File: config.mk
export PLATFORM = ihp-sg13g2
export DESIGN_NAME = core_pipe_flat
export DESIGN_NICKNAME = d
export VERILOG_FILES = /design/src/rtl/core_pipe_if.sv /design/src/rtl/core_pipe.sv /design/src/flat_wrapper.sv
export SDC_FILE = /design/constraint.sdc
export NUM_CORES = 1
export LEC_CHECK = 0
export BUFFER_PORTS_ARGS = -buffer_cell sg13g2_buf_1
export CORE_MARGIN = 22
export CORE_UTILIZATION = 50
export DETAILED_ROUTE_END_ITERATION = 8
export GPL_ROUTABILITY_DRIVEN = 1
export HOLD_SLACK_MARGIN = 0.12
export PLACE_DENSITY = 0.68
export SLEW_MARGIN = 10
export SYNTH_ARGS = -nofsm -noshare
export SYNTH_HDL_FRONTEND = slang
export SYNTH_SLANG_ARGS = --single-unit
File: constraint.sdc
create_clock -name i_CLK -period 6.1 [get_ports i_CLK]
set_input_delay 0 -clock i_CLK [delete_from_list [all_inputs] [get_ports i_CLK]]
set_output_delay 0 -clock i_CLK [all_outputs]
set_load 0.01 [all_outputs]
File: src/rtl/core_pipe_if.sv
`default_nettype none
// ============================================================================
//  Module      : core_pipe_if
//  Description : Instruction-in / result-out handshake bundle for core_pipe.
//                Optional flags output is present when CORE_PIPE_FLAGS_EN is
//                defined.
//  Revision    : 1.0 - initial release
// ============================================================================
interface core_pipe_if #(
    parameter int DATA_WIDTH = 8
);
    logic [31:0]           i_instr;
    logic                  i_valid;
    logic                  o_ready;
    logic [DATA_WIDTH-1:0] o_data1;
    logic                  o_valid1;
    logic                  i_ready1;
    logic                  o_err;
`ifdef CORE_PIPE_FLAGS_EN
    logic [1:0]            o_flags;
`endif

    // Instruction source / result sink side
    modport master (
        output i_instr, i_valid, i_ready1,
        input  o_ready, o_data1, o_valid1, o_err
`ifdef CORE_PIPE_FLAGS_EN
        , input o_flags
`endif
    );

    // Core side
    modport slave (
        input  i_instr, i_valid, i_ready1,
        output o_ready, o_data1, o_valid1, o_err
`ifdef CORE_PIPE_FLAGS_EN
        , output o_flags
`endif
    );
endinterface
`default_nettype wire

File: src/rtl/core_pipe.sv
`default_nettype none
// ============================================================================
//  Module      : core_pipe
//  Description : Small in-order core. Instructions are buffered in a FIFO and
//                run through a DEC -> EXE -> OUT sequence against a register
//                file; each result is offered on a valid/ready output.
//                Optional macro CORE_PIPE_FLAGS_EN adds o_flags = {carry, zero}.
//  Revision    : 1.0 - initial release
// ============================================================================
module core_pipe #(
    parameter int DATA_WIDTH = 8,
    parameter int NREGS      = 32,
    parameter int FIFO_DEPTH = 4
) (
    input  wire logic  i_CLK,
    input  wire logic  i_RSTn,
    core_pipe_if.slave bus
);
    localparam int AW = (NREGS > 1) ? $clog2(NREGS) : 1;
    localparam int PW = (FIFO_DEPTH > 1) ? $clog2(FIFO_DEPTH) : 1;
    localparam logic [PW:0] FULL_COUNT = (PW+1)'(FIFO_DEPTH);

    localparam logic [3:0] OP_ADD = 4'd0;
    localparam logic [3:0] OP_SUB = 4'd1;
    localparam logic [3:0] OP_AND = 4'd2;
    localparam logic [3:0] OP_OR  = 4'd3;
    localparam logic [3:0] OP_XOR = 4'd4;
    localparam logic [3:0] OP_LDI = 4'd5;

    typedef enum logic [1:0] {
        IDLE = 2'd0,
        DEC  = 2'd1,
        EXE  = 2'd2,
        OUT  = 2'd3
    } state_t;

    // ---------------- instruction FIFO ----------------
    logic [31:0]   fifo_mem [FIFO_DEPTH];
    logic [PW-1:0] wr_ptr;
    logic [PW-1:0] rd_ptr;
    logic [PW:0]   count;
    logic          fifo_empty;
    logic          fifo_full;
    logic          push;
    logic          pop;
    logic [31:0]   head;

    // ---------------- core state ----------------
    state_t                state;
    logic [31:0]           instr;
    logic [DATA_WIDTH-1:0] op_a;
    logic [DATA_WIDTH-1:0] op_b;
    logic [DATA_WIDTH-1:0] regs [NREGS];
    logic [DATA_WIDTH-1:0] data_q;
    logic                  valid_q;
    logic                  err_q;

    // ---------------- decode / execute ----------------
    logic [3:0]            opcode;
    logic [AW-1:0]         rd_idx;
    logic [AW-1:0]         rs0_idx;
    logic [AW-1:0]         rs1_idx;
    logic [31:0]           imm_ext;
    logic [DATA_WIDTH-1:0] rs0_val;
    logic [DATA_WIDTH-1:0] rs1_val;
    logic [DATA_WIDTH:0]   alu_wide;
    logic [DATA_WIDTH-1:0] alu_result;
    logic                  alu_illegal;

    assign fifo_empty = (count == '0);
    assign fifo_full  = (count == FULL_COUNT);
    assign head       = fifo_mem[rd_ptr];
    assign push       = bus.i_valid && !fifo_full;

    // Pops happen only on the three transitions that load the next instruction.
    assign pop = !fifo_empty &&
                 ((state == IDLE) ||
                  (state == EXE && alu_illegal) ||
                  (state == OUT && bus.i_ready1));

    assign opcode  = instr[3:0];
    assign rd_idx  = instr[4 +: AW];
    assign rs0_idx = instr[9 +: AW];
    assign rs1_idx = instr[14 +: AW];
    assign imm_ext = {19'd0, instr[31:19]};

    // Register 0 is hardwired to zero on read.
    assign rs0_val = (rs0_idx == '0) ? '0 : regs[rs0_idx];
    assign rs1_val = (rs1_idx == '0) ? '0 : regs[rs1_idx];

    assign alu_result = alu_wide[DATA_WIDTH-1:0];

    // Register-index bits above log2(NREGS) and immediate bits above the
    // datapath width are intentionally ignored.
    logic unused_bits;
`ifdef CORE_PIPE_FLAGS_EN
    assign unused_bits = ^{instr, imm_ext};
`else
    assign unused_bits = ^{instr, imm_ext, alu_wide[DATA_WIDTH]};
`endif

    assign bus.o_ready  = !fifo_full;
    assign bus.o_data1  = data_q;
    assign bus.o_valid1 = valid_q;
    assign bus.o_err    = err_q;

    // ALU: extra top bit carries the ADD carry-out / SUB borrow.
    always_comb begin
        alu_wide    = '0;
        alu_illegal = 1'b0;
        case (opcode)
            OP_ADD:  alu_wide = {1'b0, op_a} + {1'b0, op_b};
            OP_SUB:  alu_wide = {1'b0, op_a} - {1'b0, op_b};
            OP_AND:  alu_wide = {1'b0, op_a & op_b};
            OP_OR:   alu_wide = {1'b0, op_a | op_b};
            OP_XOR:  alu_wide = {1'b0, op_a ^ op_b};
            OP_LDI:  alu_wide = {1'b0, imm_ext[DATA_WIDTH-1:0]};
            default: alu_illegal = 1'b1;
        endcase
    end

    // Instruction buffer storage, pointers and occupancy.
    always_ff @(posedge i_CLK or negedge i_RSTn) begin
        if (!i_RSTn) begin
            wr_ptr <= '0;
            rd_ptr <= '0;
            count  <= '0;
            for (int i = 0; i < FIFO_DEPTH; i++) fifo_mem[i] <= '0;
        end else begin
            if (push) begin
                fifo_mem[wr_ptr] <= bus.i_instr;
                wr_ptr           <= wr_ptr + 1'b1;
            end
            if (pop) rd_ptr <= rd_ptr + 1'b1;
            case ({push, pop})
                2'b10:   count <= count + 1'b1;
                2'b01:   count <= count - 1'b1;
                default: count <= count;
            endcase
        end
    end

    // Sequencer: fetch, operand read, execute/writeback, output handshake.
    always_ff @(posedge i_CLK or negedge i_RSTn) begin
        if (!i_RSTn) begin
            state   <= IDLE;
            instr   <= '0;
            op_a    <= '0;
            op_b    <= '0;
            data_q  <= '0;
            valid_q <= 1'b0;
            err_q   <= 1'b0;
            for (int i = 0; i < NREGS; i++) regs[i] <= '0;
        end else begin
            err_q <= 1'b0;
            case (state)
                IDLE: begin
                    if (pop) begin
                        instr <= head;
                        state <= DEC;
                    end
                end
                DEC: begin
                    op_a  <= rs0_val;
                    op_b  <= rs1_val;
                    state <= EXE;
                end
                EXE: begin
                    if (alu_illegal) begin
                        err_q <= 1'b1;
                        if (pop) begin
                            instr <= head;
                            state <= DEC;
                        end else begin
                            state <= IDLE;
                        end
                    end else begin
                        data_q  <= alu_result;
                        valid_q <= 1'b1;
                        if (rd_idx != '0) regs[rd_idx] <= alu_result;
                        state <= OUT;
                    end
                end
                OUT: begin
                    if (bus.i_ready1) begin
                        valid_q <= 1'b0;
                        if (pop) begin
                            instr <= head;
                            state <= DEC;
                        end else begin
                            state <= IDLE;
                        end
                    end
                end
                default: state <= IDLE;
            endcase
        end
    end

`ifdef CORE_PIPE_FLAGS_EN
    logic [1:0] flags_q;
    assign bus.o_flags = flags_q;

    // Flags are captured alongside the result so they track o_valid1.
    always_ff @(posedge i_CLK or negedge i_RSTn) begin
        if (!i_RSTn) begin
            flags_q <= 2'b00;
        end else if (state == EXE && !alu_illegal) begin
            flags_q <= {alu_wide[DATA_WIDTH], (alu_result == '0)};
        end
    end
`endif

endmodule
`default_nettype wire

File: src/flat_wrapper.sv
// flat-port wrapper written by rule: the top's interface ports become plain ports
module core_pipe_flat 
#(
    parameter int DATA_WIDTH = 8,
    parameter int NREGS      = 32,
    parameter int FIFO_DEPTH = 4
)
  (i_CLK, i_RSTn, bus_i_instr, bus_i_valid, bus_i_ready1, bus_o_ready, bus_o_data1, bus_o_valid1, bus_o_err);
  core_pipe_if #(.DATA_WIDTH(DATA_WIDTH)) bus_i ();
  input  wire logic i_CLK;
  input  wire logic i_RSTn;
  input wire logic [$bits(bus_i.i_instr)-1:0] bus_i_instr;
  input wire logic [$bits(bus_i.i_valid)-1:0] bus_i_valid;
  input wire logic [$bits(bus_i.i_ready1)-1:0] bus_i_ready1;
  output wire logic [$bits(bus_i.o_ready)-1:0] bus_o_ready;
  output wire logic [$bits(bus_i.o_data1)-1:0] bus_o_data1;
  output wire logic [$bits(bus_i.o_valid1)-1:0] bus_o_valid1;
  output wire logic [$bits(bus_i.o_err)-1:0] bus_o_err;
  assign bus_i.i_instr = bus_i_instr;
  assign bus_i.i_valid = bus_i_valid;
  assign bus_i.i_ready1 = bus_i_ready1;
  assign bus_o_ready = bus_i.o_ready;
  assign bus_o_data1 = bus_i.o_data1;
  assign bus_o_valid1 = bus_i.o_valid1;
  assign bus_o_err = bus_i.o_err;
  core_pipe #(.DATA_WIDTH(DATA_WIDTH), .NREGS(NREGS), .FIFO_DEPTH(FIFO_DEPTH)) u_core (.i_CLK(i_CLK), .i_RSTn(i_RSTn), .bus(bus_i));
endmodule
==> flow_summary.json, run 1 <==
{
  "start_kind": "flip-flop",
  "wl_metal4_mm": 1.11,
  "synth.distinct_cells": 40,
  "ant_nets": 0,
  "dieArea_mm2": 0.107,
  "fillers": 3857,
  "slew_headroom_pct": 71.6,
  "status": "finished, final reports clean",
  "rsz0062_at_grt": "false",
  "hold_viol_final": 0,
  "ios": 47,
  "clock-sinks": 418,
  "tightest_slew_ns": 0.712,
  "final-seq-area_mm2": 0.0205,
  "vias": 13600,
  "grt_pass1_vias": 14700,
  "die_h_um": 327,
  "start_util_pct": 50.6,
  "syn_area_mm2": 0.0399,
  "maxCapViolations": 0,
  "io_buffers": 41,
  "setup_tns_ns": 0,
  "cp_slowest_cell": "o21ai_1",
  "synth_nets": 1681,
  "htree_levels": 3,
  "final_common_cell": "dfrbpq_1",
  "drv_fanout": 0,
  "fin_util_pct": 54.6,
  "final_cell_mix": "dfrbpq_1 (418), mux2_1 (319), buf_1 (268)",
  "multi_input_area_mm2": 0.0170,
  "die_x_um": 327,
  "clock_latency_ns": 0.28,
  "ys_seq_area_share_pct": 51.3,
  "synthToLayoutAreaGrowth_pct": 7.95,
  "routed.top_layer": "Metal5",
  "num_tap_cells": 0,
  "crit_top_cell": "buf_1",
  "post-cts-setup-buffer-count": 0,
  "critPathKind": "reg2reg",
  "n_antenna_cell": 0,
  "wl_per_cell_um": 39.5,
  "grt_antenna_before_repair": 0,
  "routed_wl_mm": 71.6,
  "min_path_type": "reg2reg",
  "dr.pass1.iters": 5,
  "grt_usage_pct": 8.72,
  "coreArea_mm2": 0.0789,
  "finalCriticalPeriod_ns": 3.38,
  "grt_overflow": 0,
  "avgSynthCellArea_um2": 24.3,
  "wirelength_metal2_mm": 38.1,
  "ir_drop_mv": 4.35,
  "grt_pass1_wl_mm": 109,
  "rows": 74,
  "hpwl_mm": 53.4,
  "grt_max_degree": 9,
  "fin_skew_ns": 0.00804,
  "drc": 0,
  "power.leakage_uw": 2.57,
  "clockRootBuffer": "buf_16",
  "critPathRequiredTime_ns": 6.26,
  "wl_metal3_mm": 32.4,
  "drtIter0Drc": 576,
  "power.total_uw": 11800,
  "powerDensity_mw_per_mm2": 274,
  "synth_seq_cells": 418,
  "crit_fanout": 8,
  "fin_crit_sh_pct": 55.5,
  "nNetsFinal": 1844,
  "setup_viol": 0,
  "cts_buffers": 62,
  "crit_chain": "buf_1 > buf_1 > buf_1 > a21oi_2 > or3_1 > nand3_1 > nand2_1 > and4_2 > nor4_2 > nand4_1 > o21ai_1 > buf_1 > buf_1 > buf_1 > mux2_1",
  "drv_slew": 0,
  "tritoncts": "built",
  "vias_per_cell": 7.54,
  "cp_slowest_stage_delay_ns": 0.59,
  "arrival_ns": 3.55,
  "drive_gt1_share_pct": 5.14,
  "clk_pin_slew_ns": 0.03,
  "critPathCaptureType": "flip-flop",
  "fmax_ghz": 0.296,
  "cp_num_buf_inv": 6,
  "synth_cells": 1645,
  "cp_top_family": "buffers and inverters",
  "clk_path_buf_depth": 3,
  "yosysWarnings": 1,
  "gp_congestion": 0.479
}
-- logic make-up after synthesis --
family                 Yosys count  share of synthesized area, %
AO/OA/AOI/OAI                  209                          5.04
XOR/XNOR                        29                          1.05
buffers and inverters          234                          6.12
flip-flops                     418                          51.3
multiplexers                   494                          31.0
AND/OR/NAND/NOR                261                          5.51
-- final cells by class --
class	count	area share, %
inverters	35	0.442
flip-flops and latches	418	47.5
clock buffers	66	6.94
repair buffers	298	5.65
multi-input cells	993	39.5
-- flip-flops by register name, indices dropped and copies added (netlist names) --
| name | count |
|---|---|
| u_core.regs | 248 |
| u_core.op_a | 8 |
| u_core.wr_ptr | 2 |
| u_core.state | 2 |
| u_core.instr | 27 |
| u_core.bus.o_err | 1 |
| u_core.bus.o_valid1 | 1 |
| u_core.rd_ptr | 2 |
| u_core.op_b | 8 |
| u_core.bus.o_data1 | 8 |
| u_core.fifo_mem | 108 |
| u_core.count | 3 |
-- report_power, final --
group / switching [uW] / internal (uW)
combinational: 1640 / 2280
sequential: 468 / 5030
clock: 807 / 1570
total: 2910 / 8880
-- path summary, 6_finish.rpt --
path | start | to | slack [ns] | depth (start not counted)
max in group asynchronous | i_RSTn | u_core.fifo_mem[87] | 4.23 | 8
setup reg to reg | u_core.instr[0] | u_core.regs[127] | 2.72 | 15
setup / recovery | u_core.instr[0] | u_core.regs[127] | 2.72 | 15
hold / removal | u_core.bus.o_data1[3] | u_core.bus.o_data1[3] | 0.28 | 2
min in group asynchronous | i_RSTn | u_core.bus.o_data1[1] | 0.39 | 2
hold reg to reg | u_core.bus.o_data1[3] | u_core.bus.o_data1[3] | 0.28 | 2
-- per-stage QoR --
stage               hold WS [ns]  std cells  worst slack [ns]  cell area [um^2]
finish                     0.284       1810              2.72             43100
global route               0.283       1810              2.45             43100
CTS                        0.277       1810              2.76             43100
detailed placement         0.231       1714              2.76             39600
global placement           0.229       1714              2.85             39600
floorplan                 0.0970       1645              4.11             39900
-- synth_stat cells (all sizes together) --
cell	count	area, um^2
nor4	8	131
or2	6	56.2
a221oi	5	72.6
a22oi	29	315
nor2b	11	99.8
xnor2	21	305
mux4	171	6520
dfrbpq	418	20500
nor3	12	116
mux2	323	5870
a21oi	87	811
and4	2	30.8
nand2	90	679
nand4	2	21.8
nand2b	20	198
and3	2	25.4
nand3	10	90.7
nand3b	1	12.7
and2	7	63.5
buf	199	2250
a21o	4	50.8
inv	35	191
o21ai	84	762
xor2	8	116
nor2	87	635
or3	3	39.9
-- worst register-to-register path, stage delays in order (launching register included) --
cell	delay, ns
dfrbpq_1	0.22
buf_1	0.17
buf_1	0.16
buf_1	0.17
a21oi_2	0.12
or3_1	0.17
nand3_1	0.11
nand2_1	0.21
and4_2	0.18
nor4_2	0.13
nand4_1	0.15
o21ai_1	0.59
buf_1	0.33
buf_1	0.22
buf_1	0.21
mux2_1	0.13
-- routing by layer --
layer | GRT usage (%) | up-vias
Metal5 | 0 | -
Metal4 | 0.112 | 2
Metal3 | 14.1 | 160
Metal1 | - | 6827
Metal2 | 21.4 | 6656
-- timing repair --
item	CTS	global route
gates resized for setup	0	0
hold buffers	30	0
hold endpoints to repair	118	0
(Power assumes the default switching activity.)
==> run 2: changes to the inputs <==
--- a/config.mk
+++ b/config.mk
@@ -11,7 +11,7 @@
 export DETAILED_ROUTE_END_ITERATION = 8
 export GPL_ROUTABILITY_DRIVEN = 1
 export HOLD_SLACK_MARGIN = 0.12
-export PLACE_DENSITY = 0.68
+export PLACE_DENSITY = 0.71
 export SLEW_MARGIN = 10
 export SYNTH_ARGS = -nofsm -noshare
 export SYNTH_HDL_FRONTEND = slang
==> constraint.sdc (replaced) <==
create_clock -name i_CLK -period 2.85 [get_ports i_CLK]
set_input_delay 0 -clock i_CLK [delete_from_list [all_inputs] [get_ports i_CLK]]
set_output_delay 0 -clock i_CLK [all_outputs]
set_load 0.01 [all_outputs]
==> run 2 against run 1 <==
Power grew 110%. Clock power rose by 110%. Fmax rose by 36%. First-iteration DRC count rose by 35%. Via count rose by 2.0%. Clock skew about the same. Die area unchanged. Final cell count is 1.9% higher. Clock-buffer cell count stayed put. Register-to-register slack got worse by 2.4 ns. Sequential share of layout area is 0.43 points lower. Critical path depth shrank 2. Largest power group unchanged.
==> flow_summary.json, run 2 (same netlist as run 1, synthesis figures left out) <==
{
  "slew_headroom_pct": 66.7,
  "whs_ns": 0.277,
  "place_inst": 1749,
  "drtIter0Drc": 778,
  "vias": 13900,
  "critPathRequiredTime_ns": 3.01,
  "start_kind": "flip-flop",
  "use_metal2_pct": 22.0,
  "clock_latency_ns": 0.29,
  "hold_viol_final": 0,
  "post-cts-setup-buffer-count": 0,
  "io_buffers": 41,
  "setup_viol": 0,
  "stdcell_count": 1844,
  "rsz0062_at_grt": "false",
  "grt_pass1_vias": 14900,
  "tritoncts": "built",
  "finalInstanceArea_mm2": 0.0435,
  "start_util_pct": 50.6,
  "coreArea_mm2": 0.0789,
  "dr.pass1.iters": 4,
  "min_from": "u_core.bus.o_data1[3]",
  "place_area_mm2": 0.0400,
  "wirelength_metal2_mm": 38.8,
  "gp_congestion": 0.469,
  "reg_top3": "u_core.regs: 248 flops, u_core.fifo_mem: 108 flops, u_core.instr: 27 flops",
  "rr_worst_depth": 13,
  "drc": 0,
  "die_h_um": 327,
  "finalCriticalPeriod_ns": 2.50,
  "min_path_type": "reg2reg",
  "grt_antenna_before_repair": 0,
  "fin_crit_sh_pct": 87.6,
  "setup_tns_ns": 0,
  "r2r_end": "u_core.regs[71]",
  "clock-sinks": 418,
  "ir_drop_mv": 25.9,
  "n_antenna_cell": 0,
  "grt_pass1_wl_mm": 112,
  "wl_per_cell_um": 40.0,
  "clk_pin_slew_ns": 0.02,
  "power.leakage_uw": 2.55,
  "drive_gt1_share_pct": 7.32,
  "wl_metal4_mm": 1.84,
  "arrival_ns": 2.66,
  "rows": 74,
  "ctsHoldBuffers": 29,
  "clockRootBuffer": "buf_16",
  "wl_metal3_mm": 33.1,
  "crit_fanout": 8,
  "final_common_cell": "dfrbpq_1",
  "post-place-ws_ns": 0.365,
  "tightest_slew_ns": 0.835,
  "critPathCaptureType": "flip-flop",
  "fmax_ghz": 0.401,
  "ant_nets": 0,
  "clk_path_buf_depth": 3,
  "hold_depth": 2,
  "ios": 47,
  "die_x_um": 327,
  "cts_buffers": 62,
  "r2r-start": "u_core.instr[3]",
  "dieArea_mm2": 0.107,
  "drv_slew": 0,
  "grt_busiest_layer": "Metal2",
  "routed_wl_mm": 73.7,
  "fin_skew_ns": 0.00782,
  "setup_ws_ns": 0.354,
  "drv_fanout": 0,
  "nNetsFinal": 1878,
  "r2r_slack_ns": 0.35,
  "grt_usage_pct": 8.97,
  "holdPathEnd": "u_core.bus.o_data1[3]",
  "htree_levels": 3,
  "powerDensity_mw_per_mm2": 583,
  "maxCapViolations": 0,
  "critPathKind": "reg2reg",
  "grt_overflow": 0,
  "grt_max_degree": 9,
  "grtUsagemetal3_pct": 14.4,
  "cts_resized": 0,
  "gr-usage-metal4_pct": 0.264,
  "largest-register": "u_core.regs",
  "hpwl_mm": 55.0,
  "final_cell_mix": "dfrbpq_1 (418), mux2_1 (319), buf_1 (261)",
  "vias_per_cell": 7.55,
  "num_tap_cells": 0,
  "synthToLayoutAreaGrowth_pct": 8.93,
  "status": "finished, final reports clean",
  "largest_reg_flops": 248
}
run 2: power breakdown:
part	internal [uW]	switching [uW]
Sequential	10800	1070
Clock	3360	1710
Combinational	4950	3490
Total	19100	6270
run 2: worst max path at each step:
stage / startpoint / endpoint / slack (ns) / depth (start not counted)
floorplan: u_core.instr[2] / u_core.regs[135] / 0.86 / 15
global placement: u_core.instr[3] / u_core.regs[175] / 0.41 / 13
detailed placement: u_core.instr[3] / u_core.regs[175] / 0.37 / 13
CTS: u_core.instr[3] / u_core.regs[175] / 0.33 / 13
global route: u_core.instr[3] / u_core.regs[175] / 0.1 / 13
finish: u_core.instr[3] / u_core.regs[71] / 0.35 / 13
run 2: area by class of cell:
cell class              count  area, um^2
fillers                  3844       35400
clock buffers              66        2990
multi-input cells         993       17000
repair buffers            332        2830
inverters                  35         191
flip-flops and latches    418       20500
run 2: critical path, stage by stage (launching register included):
cell      delay [ns]
dfrbpq_1        0.22
nor3_2          0.22
buf_1           0.20
a22oi_1         0.16
xnor2_1         0.20
o21ai_1         0.13
a21oi_2         0.18
nor4_2          0.10
nor4_2          0.14
nand4_1         0.17
o21ai_1         0.12
buf_2           0.19
buf_1           0.20
mux2_1          0.14
run 2: routing by layer:
| metal | vias up | part of all wire [%] |
|---|---|---|
| Metal1 | 6914 | - |
| Metal2 | 6768 | 53 |
| Metal3 | 241 | 45 |
| Metal4 | 0 | 2.5 |
| Metal5 | - | 0 |
run 2: through the flow:
step	total power [uW]	util [%]
floorplan	18800	-
CTS	25400	55.1
global route	26300	55.1
global placement	20000	50.7
detailed placement	20200	50.7
finish	25400	55.1
==> run 3: changes to the inputs <==
--- a/config.mk
+++ b/config.mk
@@ -7,11 +7,12 @@
 export LEC_CHECK = 0
 export BUFFER_PORTS_ARGS = -buffer_cell sg13g2_buf_1
 export CORE_MARGIN = 22
-export CORE_UTILIZATION = 50
+export CORE_UTILIZATION = 56
 export DETAILED_ROUTE_END_ITERATION = 8
 export GPL_ROUTABILITY_DRIVEN = 1
 export HOLD_SLACK_MARGIN = 0.12
-export PLACE_DENSITY = 0.71
+export PLACE_DENSITY = 0.78
+export SETUP_SLACK_MARGIN = 0.3
 export SLEW_MARGIN = 10
 export SYNTH_ARGS = -nofsm -noshare
 export SYNTH_HDL_FRONTEND = slang
==> constraint.sdc (replaced) <==
create_clock -name i_CLK -period 2.85 [get_ports i_CLK]
set_input_delay 0 -clock i_CLK [delete_from_list [all_inputs] [get_ports i_CLK]]
set_output_delay 0 -clock i_CLK [all_outputs]
set_load 0.02 [all_outputs]
==> run 3 against run 2 <==
Flip-flop and latch count is the same. Utilization grew 6.2 points. Power shrank 0.84%. Combinational power about the same. Clock skew up 0.0013 ns. Clock-buffer cell count did not move. Final cell count is 0.38% higher. Sequential share of layout area increased by 0.25 points. Sequential power about the same. Fmax up 6.2%. Critical endpoint is now u_core.regs[31]. Largest power group unchanged.
==> flow_summary.json, run 3 (same netlist as run 1, synthesis figures left out) <==
{
  "status": "finished, final reports clean",
  "start_kind": "flip-flop",
  "final-seq-area_mm2": 0.0205,
  "final_common_cell": "dfrbpq_1",
  "fin_skew_ns": 0.00910,
  "vias": 14100,
  "grt_usage_pct": 9.74,
  "wl_per_cell_um": 39.6,
  "setup_tns_ns": 0,
  "clk_path_buf_depth": 3,
  "io_buffers": 41,
  "synthToLayoutAreaGrowth_pct": 8.35,
  "cp_num_buf_inv": 3,
  "powerDensity_mw_per_mm2": 581,
  "cp_slowest_cell": "dfrbpq_1",
  "ir_drop_mv": 5.89,
  "drv_slew": 0,
  "power.total_uw": 25100,
  "multi_input_area_mm2": 0.0170,
  "critPathCaptureType": "flip-flop",
  "finalInstanceArea_mm2": 0.0433,
  "hold_viol_final": 0,
  "rr_worst_depth": 13,
  "clockRootBuffer": "buf_8",
  "cts_buffers": 62,
  "rows": 70,
  "grt_overflow": 0,
  "fin_util_pct": 61.3,
  "critPathKind": "reg2reg",
  "cp.depth": 13,
  "final_cell_mix": "dfrbpq_1 (418), mux2_1 (319), buf_1 (282)",
  "drv_fanout": 0,
  "grt_pass1_vias": 14600,
  "drc": 0,
  "min_path_type": "in2async",
  "drive_gt1_share_pct": 6.59,
  "clk_pin_slew_ns": 0.03,
  "coreArea_mm2": 0.0706,
  "drtIter0Drc": 783,
  "clock_latency_ns": 0.34,
  "fin_crit_sh_pct": 82.5,
  "grt_max_degree": 9,
  "dieArea_mm2": 0.0968,
  "fmax_ghz": 0.426,
  "maxCapViolations": 0,
  "critPathRequiredTime_ns": 3.07,
  "crit_fanout": 8,
  "place_area_mm2": 0.0399,
  "die_h_um": 311,
  "n_antenna_cell": 0,
  "finalCriticalPeriod_ns": 2.35,
  "tightest_slew_ns": 0.859,
  "tritoncts": "built",
  "ios": 47,
  "cp_top_family": "compound AO/OA/AOI/OAI gates",
  "nNetsFinal": 1885,
  "grt_antenna_before_repair": 0,
  "start_util_pct": 56.6,
  "slew_headroom_pct": 65.8,
  "fillers": 3155,
  "ant_nets": 0,
  "clock-sinks": 418,
  "vias_per_cell": 7.60,
  "largest-register": "u_core.regs",
  "num_tap_cells": 0,
  "routed_wl_mm": 73.2,
  "cp_slowest_stage_delay_ns": 0.22,
  "reg_top3": "u_core.regs: 248 flops, u_core.fifo_mem: 108 flops, u_core.instr: 27 flops",
  "dr.pass1.iters": 5,
  "rsz0062_at_grt": "false",
  "power.leakage_uw": 2.05,
  "arrival_ns": 2.57,
  "hpwl_mm": 55.0,
  "htree_levels": 3,
  "gp_congestion": 0.521,
  "grt_pass1_wl_mm": 111,
  "die_x_um": 311,
  "setup_viol": 0,
  "crit_chain": "nor3_2 > buf_2 > a22oi_1 > mux2_2 > a221oi_1 > a21oi_2 > o21ai_1 > and4_1 > nand4_1 > o21ai_1 > buf_2 > buf_1 > mux2_1",
  "largest_reg_flops": 248
}
==> run 3: layer usage <==
metal / global-route usage, % / wire [um]
Metal2: 24.4 / 38700
Metal5: 0 / 0
Metal4: 0.528 / 2670
Metal3: 15.0 / 31900
==> run 3: area by class of cell <==
cell class                      count  area share (%)
Timing Repair Buffer              339            6.44
Sequential cell                   418            47.3
Clock buffer                       66            6.47
Multi-Input combinational cell    993            39.3
Inverter                           35           0.440
==> run 3: path summary, 6_finish.rpt <==
path | startpoint | to | slack (ns)
worst max register to register | u_core.instr[1] | u_core.regs[31] | 0.50
worst min-delay path | i_RSTn | u_core.regs[219] | 0.11
worst min register to register | u_core.bus.o_data1[3] | u_core.bus.o_data1[3] | 0.29
max in group asynchronous | i_RSTn | u_core.regs[66] | 1.79
min in group i_CLK | bus_i_instr[23] | u_core.fifo_mem[119] | 0.27
worst max-delay path | u_core.instr[1] | u_core.regs[31] | 0.50
==> run 3: power breakdown <==
group	switching, uW	internal [uW]
sequential	1110	10800
combinational	3500	4960
clock	1680	3120
==> run 3: stage by stage <==
step	setup slack, ns	instances	hold slack (ns)
after floorplan	0.862	1645	0.0970
after global placement	0.385	1751	0.228
after detailed placement	0.312	1751	0.231
after CTS	0.369	1846	0.130
after global routing	0.302	1851	0.127
final	0.500	1851	0.106
==> run 3: repair_timing <==
action | 4_1_cts | 5_1_grt
resized for setup | 1 | 7
hold buffers | 29 | 0
pin swaps | 0 | 3
setup endpoints to repair | 1 | 77
setup buffers | 0 | 5
endpoints found under the hold margin | 116 | 0
